[config.mk]
export PLATFORM = ihp-sg13g2
export DESIGN_NAME = awg_cfg_ctrl
export DESIGN_NICKNAME = d
export VERILOG_FILES = /design/src/rtl/awg_pkg.sv /design/src/rtl/ftw_mult.sv /design/src/rtl/awg_cfg_ctrl.sv
export SDC_FILE = /design/constraint.sdc
export NUM_CORES = 1
export LEC_CHECK = 0
export BUFFER_PORTS_ARGS = -buffer_cell sg13g2_buf_2
export CAP_MARGIN = 5
export CORE_MARGIN = 20
export CORE_UTILIZATION = 40
export CTS_CLUSTER_DIAMETER = 80
export DETAILED_ROUTE_END_ITERATION = 8
export GPL_ROUTABILITY_DRIVEN = 0
export HOLD_SLACK_MARGIN = 0.15
export PLACE_DENSITY = 0.64
export SLEW_MARGIN = 20
export SYNTH_ARGS = -nofsm -noshare
export SYNTH_HDL_FRONTEND = slang
export SYNTH_SLANG_ARGS = --single-unit
export TNS_END_PERCENT = 1
[constraint.sdc]
create_clock -name clk -period 3.1 [get_ports clk]
set_input_delay 0.155 -clock clk [delete_from_list [all_inputs] [get_ports clk]]
set_output_delay 0.155 -clock clk [all_outputs]
set_load 0.01 [all_outputs]
[src/rtl/awg_pkg.sv]
// Shared types and constants for the AWG configuration controller.
// Holds FSM encoding, default parameters and reset-time DDS settings.
package awg_pkg;

  typedef enum logic [1:0] {
    IDLE,
    CALC,
    WAIT_WRAP,
    COMMIT
  } state_t;

  localparam logic [31:0] FTW_STEP_DEF     = 32'd42950;
  localparam logic [15:0] WRAP_TIMEOUT_DEF = 16'd50000;
  localparam logic [4:0]  WAVE_MAX         = 5'd4;
  localparam logic [3:0]  MULT_CYCLES      = 4'd8;

  localparam logic [4:0]  RST_WAVE  = 5'd3;
  localparam logic [7:0]  RST_AMP   = 8'd1;
  localparam logic [31:0] RST_PHASE = 32'h0100_0000;

  function automatic logic cfg_ok(
    input logic [4:0] wave,
    input logic [7:0] freq,
    input logic [7:0] amp
  );
    return (wave <= WAVE_MAX) &&
           (freq != 8'd0) &&
           (amp != 8'd0);
  endfunction

endpackage

[src/rtl/ftw_mult.sv]
// Serial shift-add multiplier: 8-bit x 32-bit, 32-bit truncated product.
// One multiplier bit per cycle; done is high during the eighth step.
module ftw_mult
  import awg_pkg::*;
(
  input  logic        clk,
  input  logic        rst,
  input  logic        i_start,
  input  logic [7:0]  i_a,
  input  logic [31:0] i_b,
  output logic        o_done,
  output logic [31:0] o_prod
);

  logic [7:0]  r_a;
  logic [31:0] r_b;
  logic [31:0] r_acc;
  logic [3:0]  r_cnt;
  logic        r_run;

  always_ff @(posedge clk or posedge rst) begin
    if (rst) begin
      r_a   <= '0;
      r_b   <= '0;
      r_acc <= '0;
      r_cnt <= '0;
      r_run <= 1'b0;
    end else if (i_start) begin
      r_a   <= i_a;
      r_b   <= i_b;
      r_acc <= '0;
      r_cnt <= '0;
      r_run <= 1'b1;
    end else if (r_run) begin
      if (r_a[0])
        r_acc <= r_acc + r_b;
      r_a   <= r_a >> 1;
      r_b   <= r_b << 1;
      r_cnt <= r_cnt + 4'd1;
      if (r_cnt == MULT_CYCLES - 4'd1)
        r_run <= 1'b0;
    end
  end

  assign o_done = r_run &&
                  (r_cnt == MULT_CYCLES - 4'd1);
  assign o_prod = r_acc;

endmodule

[src/rtl/awg_cfg_ctrl.sv]
// DDS configuration controller: accepts a parameter set, computes the
// tuning word serially, then commits all outputs on an accumulator wrap.
module awg_cfg_ctrl
  import awg_pkg::*;
#(
  parameter logic [31:0] FTW_STEP     = FTW_STEP_DEF,
  parameter logic [15:0] WRAP_TIMEOUT = WRAP_TIMEOUT_DEF
) (
  input  logic        clk,
  input  logic        rst,
  input  logic        cfg_valid,
  output logic        cfg_ready,
  input  logic [4:0]  cfg_wave,
  input  logic [7:0]  cfg_freq,
  input  logic [7:0]  cfg_amp,
  input  logic [7:0]  cfg_phase,
  input  logic        acc_wrap,
  output logic [31:0] ftw,
  output logic [31:0] phase_off,
  output logic [7:0]  amp_scale,
  output logic [4:0]  wave_sel,
  output logic        upd_strobe,
  output logic        busy,
  output logic        cfg_err
);

  state_t r_state;
  state_t w_next;

  logic [4:0]  r_wave;
  logic [7:0]  r_amp;
  logic [7:0]  r_phase;
  logic [15:0] r_wcnt;
  logic [31:0] r_ftw;
  logic [31:0] r_phase_off;
  logic [7:0]  r_amp_scale;
  logic [4:0]  r_wave_sel;
  logic        r_err;

  logic        w_xfer;
  logic        w_ok;
  logic        w_start;
  logic        w_done;
  logic        w_go;
  logic [31:0] w_prod;

  assign w_xfer  = cfg_valid && (r_state == IDLE);
  assign w_ok    = cfg_ok(cfg_wave, cfg_freq, cfg_amp);
  assign w_start = w_xfer && w_ok;
  // Wrap pulse and timeout landing together still give one commit.
  assign w_go    = acc_wrap ||
                   (r_wcnt == WRAP_TIMEOUT - 16'd1);

  ftw_mult u_mult (
    .clk     (clk),
    .rst     (rst),
    .i_start (w_start),
    .i_a     (cfg_freq),
    .i_b     (FTW_STEP),
    .o_done  (w_done),
    .o_prod  (w_prod)
  );

  always_ff @(posedge clk or posedge rst) begin
    if (rst)
      r_state <= IDLE;
    else
      r_state <= w_next;
  end

  always_comb begin
    w_next = r_state;
    unique case (r_state)
      IDLE:      if (w_start) w_next = CALC;
      CALC:      if (w_done)  w_next = WAIT_WRAP;
      WAIT_WRAP: if (w_go)    w_next = COMMIT;
      COMMIT:    w_next = IDLE;
      default:   w_next = IDLE;
    endcase
  end

  always_ff @(posedge clk or posedge rst) begin
    if (rst) begin
      r_wave      <= '0;
      r_amp       <= '0;
      r_phase     <= '0;
      r_wcnt      <= '0;
      r_err       <= 1'b0;
      r_ftw       <= FTW_STEP;
      r_phase_off <= RST_PHASE;
      r_amp_scale <= RST_AMP;
      r_wave_sel  <= RST_WAVE;
    end else begin
      if (w_xfer)
        r_err <= !w_ok;
      if (w_start) begin
        r_wave  <= cfg_wave;
        r_amp   <= cfg_amp;
        r_phase <= cfg_phase;
      end
      if (r_state == WAIT_WRAP)
        r_wcnt <= r_wcnt + 16'd1;
      else
        r_wcnt <= '0;
      // Load on entry so the new set is visible with the strobe.
      if (r_state == WAIT_WRAP && w_go) begin
        r_ftw       <= w_prod;
        r_phase_off <= {r_phase, 24'd0};
        r_amp_scale <= r_amp;
        r_wave_sel  <= r_wave;
      end
    end
  end

  assign cfg_ready  = (r_state == IDLE);
  assign busy       = (r_state != IDLE);
  assign upd_strobe = (r_state == COMMIT);
  assign cfg_err    = r_err;
  assign ftw        = r_ftw;
  assign phase_off  = r_phase_off;
  assign amp_scale  = r_amp_scale;
  assign wave_sel   = r_wave_sel;

endmodule

== Yosys cells after proc, flatten, opt, wreduce, memory -nomap -nowiden ==
Cells that the tools add are included.

* Flip-flop bits (word level): 170
* Logic and storage cells: 60
* Input port bits: 33
* Output and inout port bits: 81

* Muxes and demuxes: 17
* $add $sub $neg: 3
* Magnitude comparators: 1
* Eq/ne operators: 8
* Reduce and logical (&&, ||, !) cells: 16

{| class="wikitable"
|+ Operators with widths
! kind !! number
|-
| $mux W32 || 5
|-
| $add A32 B32 Y32 || 1
|-
| $add A16 B1 Y16 const B || 1
|-
| $eq A16 B16 Y1 const B || 1
|-
| $mux W16 || 1
|-
| $mux W8 || 2
|-
| $reduce_bool A8 Y1 || 2
|-
| $mux W4 || 2
|-
| $pmux W2 S4 || 1
|-
| $logic_and A1 B1 Y1 || 6
|-
| $mux W2 || 3
|-
| $reduce_bool A2 Y1 || 3
|-
| $le A5 B3 Y1 const B || 1
|-
| $add A4 B1 Y4 const B || 1
|-
| $eq A2 B2 Y1 const B || 2
|-
| $eq A4 B3 Y1 const B || 1
|-
| $ne A2 B1 Y1 const B || 2
|-
| $mux W1 || 3
|-
| $reduce_and A3 Y1 || 1
|-
| $eq A2 B1 Y1 const B || 1
|-
| $logic_not A2 Y1 || 1
|-
| $ne A2 B2 Y1 const B || 1
|-
| $reduce_and A2 Y1 || 1
|-
| $logic_not A1 Y1 || 1
|-
| $logic_or A1 B1 Y1 || 1
|}

== Depth between registers and ports, before layout ==
* Depth after elaboration: 6
* Depth in mapped cells: 15
* Mapped depth without buffers: 13

== Modules after synthesis ==
A second synthesis with hierarchy kept.

* Cells, all modules: 967
* Area total of the unflattened synthesis: 16294.6 um^2

{| class="wikitable"
|+ Modules (own cells, without submodules)
! module !! sequential area each (um^2) !! instances !! cells an instance !! area an instance (um^2)
|-
| ftw_mult || 3772.1 || 1 || 649 || 9160.4
|-
| awg_cfg_ctrl || 4556.0 || 1 || 318 || 7134.2
|}

== Worst setup path after synthesis ==
OpenSTA, ideal clock, no wires.

* Kind: register to register
* From: reg u_mult.r_b[13]
* To: reg u_mult.r_acc[30], in the netlist u_mult.o_prod[30]
* Required time: 2.978 ns
* Period minus slack after synthesis: 2.140 ns
* Path buffers: 2
* Cell stages (with the launch flop): 16
* Data arrival time: 2.019 ns
* Setup slack: 0.960 ns
* Library setup time: 0.122 ns
* Cells stage by stage: dfrbpq_1 -> buf_2 -> xnor2_1 -> or2_2 -> or4_1 -> a21oi_2 -> o21ai_1 -> a21oi_2 -> a221oi_1 -> or3_1 -> buf_4 -> a221oi_1 -> a21o_2 -> a21oi_1 -> nor3_2 -> mux2_1

* Word-level cells in the longest chain between the ends: 4

{| class="wikitable"
|+ Ends and longest elaborated chain
! item !! RTL line !! text
|-
| start, declared || ftw_mult.sv:16 || <nowiki>logic [31:0] r_b;</nowiki>
|-
| start signal, assigned || ftw_mult.sv:30 || <nowiki>r_b <= i_b;</nowiki>
|-
| start signal, assigned || ftw_mult.sv:38 || <nowiki>r_b <= r_b << 1;</nowiki>
|-
| $add A32 B32 Y32 || ftw_mult.sv:36 || <nowiki>r_acc <= r_acc + r_b;</nowiki>
|-
| $mux W32 || ftw_mult.sv:35 || <nowiki>if (r_a[0])</nowiki>
|-
| $mux W32 || ftw_mult.sv:34 || <nowiki>end else if (r_run) begin</nowiki>
|-
| $mux W32 || ftw_mult.sv:28 || <nowiki>end else if (i_start) begin</nowiki>
|-
| end signal, assigned || ftw_mult.sv:36 ||
|-
| end, declared || ftw_mult.sv:17 || <nowiki>logic [31:0] r_acc;</nowiki>
|}

No other way between the ends. The select of a mux whose other input is x is not followed.
A chain may end at the register's enable or synchronous reset.

== Worst setup path after layout ==
* From: reg u_mult.r_acc[1], in the netlist u_mult.o_prod[1]
* To: reg u_mult.r_acc[30], in the netlist u_mult.o_prod[30]

* Word-level cells in the longest chain between the ends: 4

{| class="wikitable"
|+ Ends and longest elaborated chain
! item !! RTL line
|-
| $add A32 B32 Y32 || ftw_mult.sv:36
|-
| $mux W32 || ftw_mult.sv:35
|-
| $mux W32 || ftw_mult.sv:34
|-
| $mux W32 || ftw_mult.sv:28
|}

No other way between the ends. The select of a mux whose other input is x is not followed.

==> flow_summary.ini <==
[setup_path]
worstSetupStartpointType = register
r2r.worst_path.cells = 13
r2r_start = u_mult.o_prod[1]
critPathMaxFanout = 6
regToRegEndpoint = u_mult.o_prod[30]
critical_path_end_type = register
kind_of_critical_path = reg2reg
cp_data_required_time_ns = 3.35
critical_path_arrival_ns = 2.70
reg2reg_slack_ns = 0.65

[timing]
setup_viol = 0
timing_hold_violations_final = 0
period_share = 0.791
worst_slew_margin_rel = 0.827
final.setup.worst_slack_ns = 0.647
setup_repair_after_global_routing_missed_its_margin = false
finalCriticalPeriod_ns = 2.45
fanout_violations = 1
setup_total_negative_slack_ns = 0
finClkSkew_ns = 0.00681
top_achievable_clock_speed_mhz = 408
slew_at_the_pin_closest_to_its_max_slew_limit_ns = 0.435
timing.final.max_slew_violations = 0

[routing]
drt_first_iter_violations = 220
drt_first_pass_iters = 4
routedWlPerCell_um = 24.3
detailroute.wirelength.metal4_um = 318
viasPerCell = 5.70
vias = 6141
detail_route.drc_violations = 0
ant_nets = 0
detail_route.wirelength_um = 26200
metal3RoutedLength_um = 12100
metal2_wire_length_um = 13800

[yosys]
post_synth_inst_count = 907
netlist.top_cell.by_area = dfrbpq_1
post_synthesis_share_of_cell_area_spent_on_xor_and_xnor_gates = 0.0760
post_synth_main_area_contributors = dfrbpq_1, mux2_1, nor2_1
post_synth_instance_area_um2 = 15500
main_combinational_cell_family_by_area_after_synthesis = simple AND/OR/NAND/NOR gates
synth_simple_gate_area_frac = 0.167
ys_ff_latch = 167
synth_compound_area_frac = 0.0957
post_synth.cell_area_avg_um2 = 17.1
synth.yosys.warnings = 1
synthDominantCellAreaShare = 0.529
count_of_distinct_cell_types_in_the_synthesized_netlist = 36
yosys-mux-area-fraction = 0.0657
ys_dominant_reg_cell = dfrbpq_1
synth_sequential_area_ratio = 0.529

[grt]
global_route.usage.metal3 = 0.109
grtUsagemetal4 = 0
grt_pass1_vias = 6585
global_route.peak_usage_layer = Metal2
grt_overflow_total = 0
grt_first_pass_wirelength_um = 41200
antenna_found_initial = 0
grt_max_degree = 17
metal2_usage = 0.146
grt_usage = 0.0629

[die]
chip_height_um = 237
die-width_um = 237
tapCellCount = 0
core.rowCount = 51
initial_utilization = 0.409
die_outline_area_um2 = 56000
top_level_ports = 114
core_um2 = 37800

[cts]
cts_tree = done
cts_root_buffer = buf_8
cts_htree_levels = 5
cts_max_path_buffers = 3
post_cts.repair.setup_buffers = 0
worst_setup_hold_path_clk_slew_ns = 0.03
cts.sinks = 167
cts_buffers = 49
clock_latency_ns = 0.37
cts_resized = 0

[placed_design]
preCtsSetupSlack_ns = 0.626
io_buffers = 88
hpwl_dp_um = 19400

[power]
power.density_cell_area_nw_per_um2 = 281
final_power_mw = 5.11
leakagePower_nw = 1350
ir_drop_mv = 6.03

[finish]
final_core_util = 0.480
layout_area_growth_over_synthesis_pct = 17.4
finish.net_count = 1106
insertedDiodeCount = 0
drive_gt1_frac = 0.141

[hold_path]
hold_path_class = in2async

[job]
timing.max_cap.violations = 0

[outcome]
outcome = finished, violations left
violations = fanout limit
[area by class of cell]
type | count | area [µm²]
inverter | 32 | 178
sequential | 167 | 8180
clock inverter | 7 | 38.1
timing repair buffer | 193 | 1830
fill | 2162 | 19700
clock buffer | 49 | 1500
tie | 25 | 181
multi-input combinational | 605 | 6250
[sequential cells by signal, summed over array words and instances (netlist names)]
register and flops:
u_mult.o_prod 31, u_mult.r_cnt 4, r_wave 5, wave_sel 5
u_mult.r_run 1, u_mult.r_b 31, u_mult.r_a 8, r_wcnt 16
phase_off 8, cfg_err 1, r_amp 8, r_state 2
amp_scale 8, r_phase 8, ftw 31
[power by group]
group / total, mW / switching [mW] / internal [mW]
logic: 0.101 / 0.0574 / 0.0430
registers: 2.78 / 0.00306 / 2.78
clock network: 2.23 / 0.694 / 1.54
total: 5.11 / 0.755 / 4.36
[per-layer routing]
| metal | part of all wire | vias up |
|---|---|---|
| Metal1 | - | 3397 |
| Metal2 | 0.53 | 2691 |
| Metal3 | 0.46 | 53 |
| Metal4 | 0.012 | 0 |
| Metal5 | 0 | - |
[Yosys cell counts, types with 8 or more instances]
library cell	instances
xnor2_1	55
xor2_1	26
a21oi_1	60
nand3_1	12
and2_1	10
nand2_1	75
inv_1	31
or2_1	10
buf_2	14
buf_1	78
a221oi_1	8
buf_4	8
nand2b_1	11
nor2_1	133
nor3_1	9
nor2b_1	28
mux2_1	56
o21ai_1	63
dfrbpq_1	167
a22oi_1	9
[worst max-delay path, stage by stage (launching register included)]
cell and delay (ns):
dfrbpq_1 0.21, nand2_2 0.08, o21ai_1 0.23, nand4_1 0.32
a21oi_2 0.20, o21ai_1 0.16, a21oi_2 0.11, a221oi_1 0.11
or3_1 0.20, a221oi_1 0.21, a21o_2 0.17, a21oi_1 0.07
nor3_2 0.10, mux2_1 0.17
[through the flow]
stage	cell area, µm²	hold slack, ns	instances
finish	18200	0.215	1078
floorplan	15600	0.251	931
detailed placement	16100	0.264	992
global route	18200	0.213	1078
global placement	16100	0.264	992
CTS	18200	0.195	1078
[worst max path at each step]
stage / start / to / slack, ns / cells after the start
after floorplan: u_mult.r_b[13] / u_mult.o_prod[30] / 0.96 / 15
after global placement: u_mult.r_b[2] / u_mult.o_prod[30] / 0.70 / 13
after detailed placement: u_mult.o_prod[1] / u_mult.o_prod[30] / 0.63 / 13
after CTS: u_mult.o_prod[1] / u_mult.o_prod[30] / 0.63 / 13
after global routing: u_mult.o_prod[1] / u_mult.o_prod[30] / 0.39 / 13
final: u_mult.o_prod[1] / u_mult.o_prod[30] / 0.65 / 13
[placed cells by master (no fill, tap or decap), types with 4 or more instances in the layout]
cell / n
nand3_1: 12
a21oi_1: 60
buf_16: 16
tielo: 25
o21ai_1: 63
dfrbpq_1: 167
nor2_1: 133
nand2_1: 75
nand2b_1: 11
a221oi_1: 8
a21o_1: 5
nor4_1: 6
buf_8: 33
dlygate4sd3_1: 30
or2_1: 10
nand4_1: 7
mux2_1: 56
nor3_1: 9
xor2_1: 26
nor2b_1: 28
buf_1: 75
buf_2: 88
xnor2_1: 55
inv_1: 37
and2_1: 10
a22oi_1: 9
a21oi_2: 4
[logic make-up after synthesis]
kind of cell    count (synthesis)
compound gates                151
xor+xnor                       81
buf+inv                       134
flops                         167
mux                            56
other cells                     1
simple gates                  317
[timing repair]
item / 4_1_cts / 5_1_grt
hold buffers: 30 / 0
setup endpoints to repair: 0 / 0
endpoints found under the hold margin: 29 / 0
Power figures use the tool's default switching activity.
